--- config.mk ---
export PLATFORM = asap7
export DESIGN_NAME = exe_mem_skid_flat
export DESIGN_NICKNAME = d
export VERILOG_FILES = /design/src/rtl/pipe_pkg.sv /design/src/rtl/exe_mem_skid_if.sv /design/src/rtl/pipe_slot.sv /design/src/rtl/exe_mem_skid.sv /design/src/flat_wrapper.sv
export SDC_FILE = /design/constraint.sdc
export NUM_CORES = 1
export LEC_CHECK = 0
export BUFFER_PORTS_ARGS = -buffer_cell BUFx2_ASAP7_75t_R
export CORE_MARGIN = 3
export CORE_UTILIZATION = 52
export CORNER = BC
export DETAILED_ROUTE_END_ITERATION = 16
export GPL_TIMING_DRIVEN = 0
export PLACE_DENSITY_LB_ADDON = 0.15
export SYNTH_ARGS = -nofsm -noshare
export SYNTH_HDL_FRONTEND = slang
export SYNTH_SLANG_ARGS = --single-unit
--- constraint.sdc ---
# times in ps, capacitances in fF
create_clock -name clk -period 501 [get_ports clk]
set_input_delay 100.2 -clock clk [delete_from_list [all_inputs] [get_ports clk]]
set_output_delay 100.2 -clock clk [all_outputs]
set_load 1 [all_outputs]
--- src/rtl/pipe_pkg.sv ---
// ---------------------------------------------------------------------------
// pipe_pkg
// Shared constants for the EXE->MEM skid stage.
//   - Default datapath / register-number / stall-counter widths.
//   - FSM state encoding (2 bits): EMPTY, FULL, SKID.
//   - bundle_w(): width of one packed bundle, laid out MSB->LSB as
//     {wreg, m2reg, wmem, rn[RW], alu[DW], qb[DW]}.
// ---------------------------------------------------------------------------
package pipe_pkg;

  localparam int DW_DEF    = 32;
  localparam int RW_DEF    = 5;
  localparam int CNT_W_DEF = 16;

  typedef logic [1:0] state_t;

  localparam state_t EMPTY = 2'd0;  // nothing buffered
  localparam state_t FULL  = 2'd1;  // output slot holds a bundle
  localparam state_t SKID  = 2'd2;  // output slot and skid slot both hold a bundle

  // Three control bits, the destination register, ALU result and store data.
  function automatic int bundle_w(input int dw, input int rw);
    return 3 + rw + 2 * dw;
  endfunction

endpackage

--- src/rtl/exe_mem_skid_if.sv ---
// ---------------------------------------------------------------------------
// exe_mem_skid_if
// One valid/ready bundle channel between two pipeline stages.
//   valid  producer -> consumer   bundle present
//   ready  consumer -> producer   bundle accepted this cycle
//   wreg   register-write enable
//   m2reg  select memory data for write-back
//   wmem   data-memory write enable
//   rn     destination register
//   alu    ALU result / memory address
//   qb     store data
// Modports: master = producer side, slave = consumer side.
// ---------------------------------------------------------------------------
interface exe_mem_skid_if #(
  parameter int DW = 32,
  parameter int RW = 5
);
  logic          valid;
  logic          ready;
  logic          wreg;
  logic          m2reg;
  logic          wmem;
  logic [RW-1:0] rn;
  logic [DW-1:0] alu;
  logic [DW-1:0] qb;

  modport master (output valid, wreg, m2reg, wmem, rn, alu, qb, input  ready);
  modport slave  (input  valid, wreg, m2reg, wmem, rn, alu, qb, output ready);
endinterface

--- src/rtl/pipe_slot.sv ---
// ---------------------------------------------------------------------------
// pipe_slot
// Enable-load register holding one packed bundle.
//   clk  in   clock
//   rst  in   asynchronous active-high reset (clears the slot)
//   ld   in   load d on the next rising edge
//   d    in   W  bundle to store
//   q    out  W  stored bundle
// ---------------------------------------------------------------------------
module pipe_slot #(
  parameter int W = 8
) (
  input  logic         clk,
  input  logic         rst,
  input  logic         ld,
  input  logic [W-1:0] d,
  output logic [W-1:0] q
);

  // NOTE: data registers are reset too, so every output is defined
  // immediately after reset rather than only the valid bit.
  // NOTE: sequential state uses non-blocking assignment so all flops
  // update together at the edge, independent of block evaluation order.
  always_ff @(posedge clk or posedge rst) begin
    if (rst)     q <= '0;
    else if (ld) q <= d;
  end

endmodule

--- src/rtl/exe_mem_skid.sv ---
// ---------------------------------------------------------------------------
// exe_mem_skid
// EXE->MEM pipeline register built as a 2-entry skid buffer. e.ready is a
// flop, so a stalling data memory never creates a combinational path from
// m.ready back into EXE.
//   clk        in   clock
//   rst        in   asynchronous active-high reset
//   e          slave  modport: bundle from EXE (valid/ready + fields)
//   m          master modport: bundle to MEM  (valid/ready + fields)
//   flush      in   drop every buffered bundle and any same-cycle accept
//   stall_cnt  out  CNT_W  cycles with m.valid & !m.ready, saturating
// ---------------------------------------------------------------------------
module exe_mem_skid
  import pipe_pkg::*;
#(
  parameter int DW    = DW_DEF,
  parameter int RW    = RW_DEF,
  parameter int CNT_W = CNT_W_DEF
) (
  input  logic             clk,
  input  logic             rst,
  exe_mem_skid_if.slave    e,
  exe_mem_skid_if.master   m,
  input  logic             flush,
  output logic [CNT_W-1:0] stall_cnt
);

  localparam int BW = bundle_w(DW, RW);

  state_t        state;
  logic          e_ready_q;
  logic          m_valid_q;
  logic          accept;
  logic          consume;
  logic          out_ld;
  logic          skid_ld;
  logic [BW-1:0] e_bundle;
  logic [BW-1:0] out_d;
  logic [BW-1:0] out_q;
  logic [BW-1:0] skid_q;

  logic          o_wreg;
  logic          o_m2reg;
  logic          o_wmem;
  logic [RW-1:0] o_rn;
  logic [DW-1:0] o_alu;
  logic [DW-1:0] o_qb;

  assign accept   = e.valid & e_ready_q;
  assign consume  = m_valid_q & m.ready;
  assign e_bundle = {e.wreg, e.m2reg, e.wmem, e.rn, e.alu, e.qb};

  // Slot load steering. Flush suppresses every load so a bundle arriving
  // alongside it can never reach the outputs.
  // NOTE: every signal gets a default before the case, so no path leaves
  // it unassigned and no latch is inferred.
  always_comb begin
    out_ld  = 1'b0;
    skid_ld = 1'b0;
    out_d   = e_bundle;
    if (!flush) begin
      case (state)
        EMPTY: out_ld = accept;
        FULL: begin
          out_ld  = accept & consume;
          skid_ld = accept & ~consume;
        end
        SKID: begin
          out_ld = consume;
          out_d  = skid_q;
        end
        default: ;
      endcase
    end
  end

  pipe_slot #(.W(BW)) u_out_slot (
    .clk (clk),
    .rst (rst),
    .ld  (out_ld),
    .d   (out_d),
    .q   (out_q)
  );

  pipe_slot #(.W(BW)) u_skid_slot (
    .clk (clk),
    .rst (rst),
    .ld  (skid_ld),
    .d   (e_bundle),
    .q   (skid_q)
  );

  // Control FSM with registered e_ready / m_valid.
  always_ff @(posedge clk or posedge rst) begin
    if (rst) begin
      state     <= EMPTY;
      e_ready_q <= 1'b1;
      m_valid_q <= 1'b0;
    end else if (flush) begin
      state     <= EMPTY;
      e_ready_q <= 1'b1;
      m_valid_q <= 1'b0;
    end else begin
      case (state)
        EMPTY: begin
          if (accept) begin
            state     <= FULL;
            m_valid_q <= 1'b1;
          end
        end
        FULL: begin
          if (accept && !consume) begin
            state     <= SKID;
            e_ready_q <= 1'b0;
          end else if (!accept && consume) begin
            state     <= EMPTY;
            m_valid_q <= 1'b0;
          end
        end
        SKID: begin
          if (consume) begin
            state     <= FULL;
            e_ready_q <= 1'b1;
          end
        end
        default: begin
          state     <= EMPTY;
          e_ready_q <= 1'b1;
          m_valid_q <= 1'b0;
        end
      endcase
    end
  end

  // Saturating stall counter; only reset clears it.
  always_ff @(posedge clk or posedge rst) begin
    if (rst)
      stall_cnt <= '0;
    else if (m_valid_q && !m.ready && (stall_cnt != {CNT_W{1'b1}}))
      stall_cnt <= stall_cnt + 1'b1;
  end

  assign {o_wreg, o_m2reg, o_wmem, o_rn, o_alu, o_qb} = out_q;

  assign e.ready = e_ready_q;
  assign m.valid = m_valid_q;
  // Write enables are gated so a flushed or empty slot can never write.
  assign m.wreg  = o_wreg & m_valid_q;
  assign m.wmem  = o_wmem & m_valid_q;
  assign m.m2reg = o_m2reg;
  assign m.rn    = o_rn;
  assign m.alu   = o_alu;
  assign m.qb    = o_qb;

endmodule

--- src/flat_wrapper.sv ---
// flat-port wrapper written by rule: the top's interface ports become plain ports
module exe_mem_skid_flat import pipe_pkg::*;
#(
  parameter int DW    = DW_DEF,
  parameter int RW    = RW_DEF,
  parameter int CNT_W = CNT_W_DEF
)
  (clk, rst, flush, stall_cnt, e_valid, e_wreg, e_m2reg, e_wmem, e_rn, e_alu, e_qb, e_ready, m_valid, m_wreg, m_m2reg, m_wmem, m_rn, m_alu, m_qb, m_ready);
  exe_mem_skid_if #(.DW(DW), .RW(RW)) e_i ();
  exe_mem_skid_if #(.DW(DW), .RW(RW)) m_i ();
  input  logic clk;
  input  logic rst;
  input  logic flush;
  output logic [CNT_W-1:0] stall_cnt;
  input wire logic [$bits(e_i.valid)-1:0] e_valid;
  input wire logic [$bits(e_i.wreg)-1:0] e_wreg;
  input wire logic [$bits(e_i.m2reg)-1:0] e_m2reg;
  input wire logic [$bits(e_i.wmem)-1:0] e_wmem;
  input wire logic [$bits(e_i.rn)-1:0] e_rn;
  input wire logic [$bits(e_i.alu)-1:0] e_alu;
  input wire logic [$bits(e_i.qb)-1:0] e_qb;
  output wire logic [$bits(e_i.ready)-1:0] e_ready;
  output wire logic [$bits(m_i.valid)-1:0] m_valid;
  output wire logic [$bits(m_i.wreg)-1:0] m_wreg;
  output wire logic [$bits(m_i.m2reg)-1:0] m_m2reg;
  output wire logic [$bits(m_i.wmem)-1:0] m_wmem;
  output wire logic [$bits(m_i.rn)-1:0] m_rn;
  output wire logic [$bits(m_i.alu)-1:0] m_alu;
  output wire logic [$bits(m_i.qb)-1:0] m_qb;
  input wire logic [$bits(m_i.ready)-1:0] m_ready;
  assign e_i.valid = e_valid;
  assign e_i.wreg = e_wreg;
  assign e_i.m2reg = e_m2reg;
  assign e_i.wmem = e_wmem;
  assign e_i.rn = e_rn;
  assign e_i.alu = e_alu;
  assign e_i.qb = e_qb;
  assign e_ready = e_i.ready;
  assign m_valid = m_i.valid;
  assign m_wreg = m_i.wreg;
  assign m_m2reg = m_i.m2reg;
  assign m_wmem = m_i.wmem;
  assign m_rn = m_i.rn;
  assign m_alu = m_i.alu;
  assign m_qb = m_i.qb;
  assign m_i.ready = m_ready;
  exe_mem_skid #(.DW(DW), .RW(RW), .CNT_W(CNT_W)) u_core (.clk(clk), .rst(rst), .e(e_i), .m(m_i), .flush(flush), .stall_cnt(stall_cnt));
endmodule
==> results of run 1 <==
cells in the mapped netlist (2+ instances only):
library cell | instances | area share, %
NOR2x1 | 79 | 5.5
NAND2x1 | 74 | 5.2
OA21x2 | 79 | 6.4
OR3x1 | 7 | 0.49
OR4x1 | 76 | 6.2
AO21x1 | 3 | 0.21
BUFx2 | 123 | 7.2
XNOR2x2 | 9 | 1.2
OR5x1 | 2 | 0.19
BUFx6f | 2 | 0.23
AND3x1 | 2 | 0.14
DFFASRHQNx1 | 164 | 50
AOI21x1 | 2 | 0.19
NOR3x1 | 2 | 0.26
OR4x2 | 3 | 0.28
AND2x2 | 76 | 5.3
OAI21x1 | 76 | 7.1
INVx1 | 95 | 3.3
OR2x2 | 2 | 0.14
final cells by class:
type	instances	area, um^2
fill	1346	79.9
tap	112	3.27
timing repair buffer	168	12.7
sequential	164	62.2
tie	164	7.17
buffer	126	9.35
clock buffer	20	3.59
clock inverter	12	1.79
inverter	95	4.20
multi-input combinational	498	49.3
metal layers:
metal / wire length, um / vias to the layer above / part of all wire, % / global-route usage [%]
M7: 0 / - / 0 / 0
M6: 0 / 0 / 0 / 0
M5: 214 / 0 / 7.2 / 3.42
M4: 402 / 115 / 14 / 4.45
M3: 1290 / 482 / 44 / 13.7
M2: 1050 / 4727 / 35 / 16.2
M1: - / 3319 / - / -
flip-flops by register name (all words and copies together), names as in the netlist:
name	count
u_core.u_out_slot.q	72
u_core.u_skid_slot.q	72
u_core.stall_cnt	16
u_core.state	2
u_core.e.ready	1
u_core.m.valid	1
power by group:
group	leakage (nW)	total, mW	internal, mW	switching (mW)
clock network	4.26	0.421	0.213	0.208
logic	51.4	0.607	0.353	0.254
registers	19.6	0.858	0.719	0.139
total	75.2	1.89	1.28	0.602
per-stage QoR:
stage	setup WS (ps)	power, mW	utilization (%)
2_1_floorplan	185	1.31	-
3_3_place_gp	117	1.48	63.2
3_5_place_dp	193	1.48	63.5
4_1_cts	244	1.90	65.8
5_1_grt	236	1.95	65.8
6_report	245	1.89	65.8
kinds of logic after synthesis:
logic type,Yosys count,synth area share [%]
simple gates,325,23.9
buf+inv,221,10.8
flops,164,49.7
compound gates,163,14.2
xor+xnor,10,1.29
other cells,1,0.0350
worst max-delay path, cell delays in order, from the launching register on:
cell	delay, ps
DFFASRHQNx1	42
BUFx6f	18
INVx1	14
BUFx2	17
worst paths after layout:
| kind | startpoint | end | slack (ps) |
|---|---|---|---|
| hold / removal | u_core.u_out_slot.q[26] | u_core.u_out_slot.q[26] | 38 |
| setup / recovery | u_core.m.valid | m_valid | 245 |
| hold reg to reg | u_core.u_out_slot.q[26] | u_core.u_out_slot.q[26] | 38 |
| min in group asynchronous | rst | u_core.u_out_slot.q[1] | 47 |
| max in group asynchronous | rst | u_core.u_skid_slot.q[29] | 364 |
| setup reg to reg | u_core.state[1] | u_core.u_out_slot.q[32] | 245 |
==> results.py, run 1 <==
metrics = {
    "yosys": {
        "synthesis.area_um2": 125,
        "synth_warnings": 1,
        "synth_cells": 884,
        "ys_ff_latch": 164,
        "synthArstFlopShare_pct": 100,
        "synthDistinctLibCells": 27,
        "synth_seq_area_share_pct": 49.7,
        "avgSynthCellArea_um2": 0.141,
        "synth_ff_type": "DFFASRHQNx1",
    },
    "placement": {
        "place_inst": 1327,
        "hpwl_mm": 2.25,
        "place_area_um2": 148,
        "place_congestion": 0.519,
        "port_buffers": 166,
    },
    "die": {
        "die-area_um2": 462,
        "core_um2": 234,
        "ios": 167,
        "die_h_um": 21.5,
        "rows": 56,
        "die_x_um": 21.5,
        "start_util_pct": 53.5,
    },
    "detailed_routing": {
        "drc": 0,
        "drt_pass1_iterations": 4,
        "num_vias": 8643,
        "drt-total-wl_mm": 2.96,
        "drt_iter0_drc": 182,
        "viasPerCell": 6.36,
        "wl_per_cell_um": 2.18,
        "antenna_left": 0,
    },
    "clocking": {
        "cts_resized": 0,
        "postCtsHoldBufs": 0,
        "numClockSinks": 164,
        "cts_tree": "done",
        "cts_htree_levels": 4,
        "cts.clk_slew.worst_paths_ps": 15,
        "clockBufferDepth": 2,
        "cts-root-buf": "BUFx4",
        "clkLatencyLatePin_ps": 64,
        "cts_setup_buffers": 0,
        "numCtsBuffers": 17,
    },
    "final_layout": {
        "instances_no_fill": 1359,
        "final_common_cell": "BUFx2",
        "n_antenna_cell": 0,
        "final_area_um2": 154,
        "nets": 1311,
        "layout-drive-gt1-share_pct": 40.0,
        "syn_to_final_growth_pct": 22.8,
        "layout_common_cells": "292 x BUFx2, 164 x DFFASRHQNx1, 164 x TIEHIx1, 94 x INVx1",
    },
    "global_route": {
        "grt_max_degree": 76,
        "grt_usage_pct": 7.63,
        "overflow": 0,
        "grt_pass1_vias": 7995,
        "grt_pass1_wl_mm": 4.46,
    },
    "setup_path": {
        "cp.required_ps": 401,
        "path_class": "flip-flop to output pin",
        "critical_path_arrival_ps": 156,
        "cp_max_fo": 8,
        "cp-start-kind": "flip-flop",
        "endpoint_kind": "output pin",
        "reg2reg_depth": 8,
    },
    "timing": {
        "period_minus_slack_ps": 256,
        "skew_ps": 4.85,
        "fin_tns_setup_ps": 0,
        "clock.fmax_mhz": 3900,
        "final-setup-viol-count": 0,
        "worstMarginPinSlew_ps": 121,
        "post-route-period-util_pct": 51.1,
        "hold_viol": 0,
        "relSlewSlack_pct": 62.1,
        "rsz0062_at_grt": "no",
        "holdWs_ps": 37.8,
        "slew_violations": 0,
    },
    "power_and_ir_drop": {
        "power_density_mw_per_mm2": 12300,
        "vdd_drop_max_mv": 4.16,
        "p_leak_nw": 75.2,
    },
    "flow_run": {
        "drv_cap": 0,
    },
    "hold_path": {
        "hp-class": "flip-flop to flip-flop",
        "holdPathStages": 1,
    },
    "outcome": {
        "status": "finished, final reports clean",
    },
}
Power figures use the tool's default switching activity.
==> inputs of run 2 (changes only) <==
CORE_UTILIZATION = 57   (was 52)
clock period = 250 ps   (was 501 ps; I/O delays follow)
==> run 2 against run 1 <==
  * Final area up 0.17%
  * Register-to-register slack worse by 240 ps
  * Count of clock-buffer cells in the layout increased by 5
  * Sequential power grew 100%
  * Utilization rose by 7.2 points
  * Worst setup slack worse by 240 ps
  * First-iteration DRC count fell by 16%
  * Die area fell by 6.4%
  * Critical path depth grew 5
  * Critical path type is now flip-flop to flip-flop
  * Critical endpoint is now u_core.u_out_slot.q[33]
  * Largest cell class unchanged
  * Largest power group unchanged
==> results.py, run 2 (synthesis results as in run 1) <==
metrics = {
    "timing": {
        "fin_ws_ps": 1.28,
        "hold_viol": 0,
        "skew_ps": 3.95,
        "final-setup-viol-count": 0,
        "worstMarginPinSlew_ps": 163,
        "relSlewSlack_pct": 48.9,
        "period_minus_slack_ps": 249,
        "post-route-period-util_pct": 99.5,
        "holdWs_ps": 2.37,
        "rsz0062_at_grt": "yes",
        "slew_violations": 0,
        "clock.fmax_mhz": 4020,
    },
    "placement": {
        "port_buffers": 166,
        "post-place-ws_ps": -2.00,
        "place_inst": 1321,
        "place_area_um2": 148,
        "place_congestion": 0.536,
        "hpwl_mm": 2.14,
    },
    "clocking": {
        "cts-root-buf": "BUFx4",
        "clkLatencyLatePin_ps": 62,
        "clockBufferDepth": 2,
        "cts_htree_levels": 4,
        "numClockSinks": 164,
        "cts_setup_buffers": 0,
        "cts.clk_slew.worst_paths_ps": 13,
        "cts_tree": "done",
        "numCtsBuffers": 17,
    },
    "setup_path": {
        "cp.required_ps": 296,
        "path_buf_inv": 4,
        "endpoint_kind": "flip-flop",
        "cp_max_fo": 10,
        "cp_slowest_cell": "DFFASRHQNx1",
        "cp-start-kind": "flip-flop",
        "cp_top_family": "buffers and inverters",
        "slowest_delay_ps": 53,
        "path_class": "flip-flop to flip-flop",
        "crit_top_cell": "BUFx2",
        "path_cells": "INVx1 -> AND3x1 -> BUFx2 -> BUFx2 -> BUFx2 -> NOR2x1 -> OR4x1 -> OAI21x1",
        "critical_path_arrival_ps": 295,
    },
    "detailed_routing": {
        "drt_iter0_drc": 152,
        "wl_per_cell_um": 2.09,
        "num_vias": 8857,
        "drc": 0,
        "antenna_left": 0,
        "drt_pass1_iterations": 4,
        "viasPerCell": 6.52,
        "drt-m2-wl_um": 941,
        "wl_m3_mm": 1.30,
        "drt-total-wl_mm": 2.83,
        "wl_m4_um": 362,
    },
    "die": {
        "start_util_pct": 59.3,
        "core_um2": 211,
        "die_x_um": 20.8,
        "ios": 167,
        "rows": 53,
        "die-area_um2": 433,
        "die_h_um": 20.8,
    },
    "flow_run": {
        "drv_cap": 0,
    },
    "final_layout": {
        "instances_no_fill": 1359,
        "final_area_um2": 154,
        "layout_common_cells": "298 x BUFx2, 164 x DFFASRHQNx1, 164 x TIEHIx1, 94 x INVx1, 79 x OA21x2",
        "largestRegisters": "u_core.u_out_slot.q (72), u_core.u_skid_slot.q (72), u_core.stall_cnt (16)",
        "nets": 1319,
        "n_antenna_cell": 0,
        "layout-drive-gt1-share_pct": 40.4,
        "final_common_cell": "BUFx2",
        "syn_to_final_growth_pct": 23.1,
    },
    "global_route": {
        "overflow": 0,
        "grt_usage_pct": 7.79,
        "grt_pass1_vias": 8102,
        "grt_pass1_wl_mm": 4.36,
        "grt_max_degree": 78,
    },
    "power_and_ir_drop": {
        "vdd_drop_max_mv": 7.68,
        "power_density_mw_per_mm2": 25000,
        "p_leak_nw": 76.2,
        "finalPower_mw": 3.84,
    },
    "hold_path": {
        "hp-class": "input port to async pin",
    },
    "outcome": {
        "status": "finished, final reports clean",
    },
}
-- run 2: changes by cell type in the layout (fill, tap and decap cells not counted), sizes merged --
cell     before  now
CKINVDC       3    0
INV         104  100
BUF         314  327
-- run 2: what timing repair did --
action / in CTS / in global routing
setup endpoints to repair: 0 / 70
hold endpoints to repair: 0 / 8
hold buffers: 0 / 8
resized for setup: 0 / 3
-- run 2: final timing paths --
| check | from | endpoint | cells after the start | slack, ps |
|---|---|---|---|---|
| min in group clk | e_qb[25] | u_core.u_skid_slot.q[25] | 2 | 3 |
| hold / removal | rst | u_core.u_out_slot.q[47] | 2 | 2 |
| hold reg to reg | u_core.u_out_slot.q[64] | u_core.u_out_slot.q[64] | 1 | 38 |
| setup / recovery | u_core.state[1] | u_core.u_out_slot.q[33] | 8 | 1 |
| setup reg to reg | u_core.state[1] | u_core.u_out_slot.q[33] | 8 | 1 |
| max in group asynchronous | rst | u_core.e.ready | 4 | 131 |
-- run 2: cell type report --
cell class | instances | area (um^2)
plain buffers | 126 | 9.37
clock buffers | 25 | 4.69
clock inverters | 5 | 0.452
fillers | 1170 | 57.1
inverters | 95 | 4.20
multi-input cells | 498 | 49.4
flip-flops and latches | 164 | 62.2
well taps | 106 | 3.09
tie cells | 164 | 7.17
repair buffers | 176 | 13.3
-- run 2: power by group --
group          internal, mW  switching (mW)
Sequential             1.44           0.283
Combinational         0.709           0.508
Clock                 0.529           0.371
-- run 2: metrics by stage --
step	util, %	TNS, ps
3_5_place_dp	70.2	-25.7
2_1_floorplan	-	0
3_3_place_gp	69.9	-18.0
4_1_cts	72.6	0
5_1_grt	72.9	-145
6_report	72.9	0
-- run 2: routing by layer --
metal | up-vias | global-route usage, % | share of wire, %
M1 | 3333 | - | -
M2 | 4824 | 16.1 | 33
M3 | 557 | 14.5 | 46
M4 | 133 | 3.71 | 13
M5 | 10 | 4.07 | 7.9
M6 | 0 | 0 | 0
M7 | - | 0 | 0
==> inputs of run 3 (changes only) <==
BUFFER_PORTS_ARGS = unset   (was -buffer_cell BUFx2_ASAP7_75t_R)
CORE_UTILIZATION = 64   (was 57)
DONT_BUFFER_PORTS = 1   (was unset)
==> run 3 against run 2 <==
  * Critical path depth did not move
  * Critical path type unchanged
  * Routed wire length rose by 1.4%
  * Count of clock-buffer cells in the layout fell by 7
  * Clock skew rose by 1.8 ps
  * Clock power fell by 7.8%
  * Combinational power fell by 11%
  * Largest cell class unchanged
==> results.py, run 3 (synthesis results as in run 1) <==
metrics = {
    "setup_path": {
        "path_cells": "INVx1 -> AND3x1 -> BUFx2 -> BUFx2 -> BUFx3 -> NOR2x1 -> OR4x1 -> OAI21x1",
        "cp_top_family": "buffers and inverters",
        "cp_max_fo": 10,
        "endpoint_kind": "flip-flop",
        "r2r-start": "u_core.state[1]",
        "path_buf_inv": 4,
        "slowest_delay_ps": 50,
        "critical_path_arrival_ps": 290,
        "crit_top_cell": "BUFx2",
        "cp-start-kind": "flip-flop",
        "cp-startpoint": "u_core.state[1]",
        "cp_slowest_cell": "DFFASRHQNx1",
        "cp.required_ps": 297,
        "path_class": "flip-flop to flip-flop",
    },
    "detailed_routing": {
        "drt-total-wl_mm": 2.88,
        "drt_pass1_iterations": 4,
        "antenna_left": 0,
        "drt_iter0_drc": 184,
        "num_vias": 8784,
        "wl_per_cell_um": 2.20,
        "drc": 0,
        "viasPerCell": 6.72,
    },
    "final_layout": {
        "layout-drive-gt1-share_pct": 38.2,
        "nets": 1273,
        "syn_to_final_growth_pct": 20.0,
        "largestRegisters": "u_core.u_out_slot.q (72), u_core.u_skid_slot.q (72), u_core.stall_cnt (16)",
        "final_area_um2": 150,
        "n_antenna_cell": 0,
        "layout_common_cells": "246 x BUFx2, 164 x DFFASRHQNx1, 164 x TIEHIx1, 94 x INVx1, 79 x OA21x2",
        "final_common_cell": "BUFx2",
    },
    "hold_path": {
        "hp-class": "input port to flip-flop",
        "worstHoldStart": "e_alu[4]",
    },
    "global_route": {
        "grt_pass1_wl_mm": 4.34,
        "grt_usage_pct": 8.36,
        "overflow": 0,
        "grt_pass1_vias": 7888,
        "grt_use_m3_pct": 16.2,
        "m2_usage_pct": 17.5,
        "grt_max_degree": 81,
        "top_usage_layer": "M2",
        "gr-usage-m4_pct": 4.44,
    },
    "timing": {
        "final-setup-viol-count": 0,
        "holdWs_ps": 0.864,
        "period_minus_slack_ps": 243,
        "post-route-period-util_pct": 97.1,
        "hold_viol": 0,
        "clock.fmax_mhz": 4120,
        "worstMarginPinSlew_ps": 96.6,
        "relSlewSlack_pct": 69.8,
        "skew_ps": 5.73,
        "fin_tns_setup_ps": 0,
        "rsz0062_at_grt": "no",
        "slew_violations": 0,
    },
    "placement": {
        "place_area_um2": 136,
        "place_congestion": 0.544,
        "port_buffers": 0,
        "hpwl_mm": 2.07,
    },
    "die": {
        "die-area_um2": 399,
        "ios": 167,
        "start_util_pct": 66.5,
        "core_um2": 188,
        "die_x_um": 20.0,
        "die_h_um": 20.0,
        "rows": 50,
    },
    "clocking": {
        "cts_tree": "done",
        "cts.clk_slew.worst_paths_ps": 13,
        "clkLatencyLatePin_ps": 65,
        "numClockSinks": 164,
        "cts-root-buf": "BUFx4",
        "clockBufferDepth": 2,
        "cts_htree_levels": 4,
        "numCtsBuffers": 17,
    },
    "power_and_ir_drop": {
        "p_leak_nw": 73.8,
        "vdd_drop_max_mv": 6.58,
        "power_density_mw_per_mm2": 24200,
    },
    "flow_run": {
        "drv_cap": 0,
    },
    "outcome": {
        "status": "finished, final reports clean",
    },
}
-- run 3: cell type report --
| class | count | area (um^2) |
|---|---|---|
| repair buffers | 130 | 9.99 |
| inverters | 95 | 4.20 |
| flip-flops and latches | 164 | 62.2 |
| clock inverters | 13 | 1.40 |
| clock buffers | 18 | 3.44 |
| fillers | 850 | 38.0 |
| plain buffers | 126 | 9.42 |
| tie cells | 164 | 7.17 |
| well taps | 100 | 2.92 |
| multi-input cells | 498 | 49.4 |
-- run 3: power by group --
group / switching, mW / internal [mW] / total (mW)
Sequential: 0.285 / 1.44 / 1.73
Clock: 0.413 / 0.418 / 0.830
Combinational: 0.483 / 0.594 / 1.08
Total: 1.18 / 2.45 / 3.63
-- run 3: routing by layer --
metal  up-vias  wire [um]
M7           -          0
M6           0          0
M5           2        153
M4         114        407
M3         676       1370
M2        4750        941
M1        3242          -
-- run 3: per-stage QoR --
step / std cells / power (mW) / util (%) / setup slack [ps]
after floorplan: 1047 / 2.63 / - / 25.9
after global placement: 1147 / 2.74 / 71.8 / 3.89
after detailed placement: 1149 / 2.76 / 72.2 / 3.34
after CTS: 1258 / 3.62 / 77.8 / 0.413
after global routing: 1308 / 3.75 / 79.8 / 1.66
final: 1308 / 3.63 / 79.8 / 7.16
-- run 3: worst reg2reg max path, stage delays in order, from the launching register on --
cell         delay (ps)
DFFASRHQNx1          50
INVx1                18
AND3x1               20
BUFx2                25
BUFx2                31
BUFx3                31
NOR2x1               14
OR4x1                30
OAI21x1               8
-- run 3: final timing paths --
path | endpoint | cells past startpoint | slack, ps
worst max-delay path | u_core.u_out_slot.q[15] | 8 | 7
worst min-delay path | u_core.u_skid_slot.q[36] | 2 | 0.9
worst max register to register | u_core.u_out_slot.q[15] | 8 | 7
worst min register to register | u_core.u_out_slot.q[3] | 1 | 38
max in group asynchronous | u_core.e.ready | 5 | 111
min in group asynchronous | u_core.u_out_slot.q[48] | 3 | 10
-- run 3: what timing repair did --
item / CTS / global route
hold buffers: 78 / 49
setup buffers: 0 / 1
endpoints found under the setup margin: 1 / 70
gates resized for setup: 2 / 4
hold endpoints to repair: 184 / 49
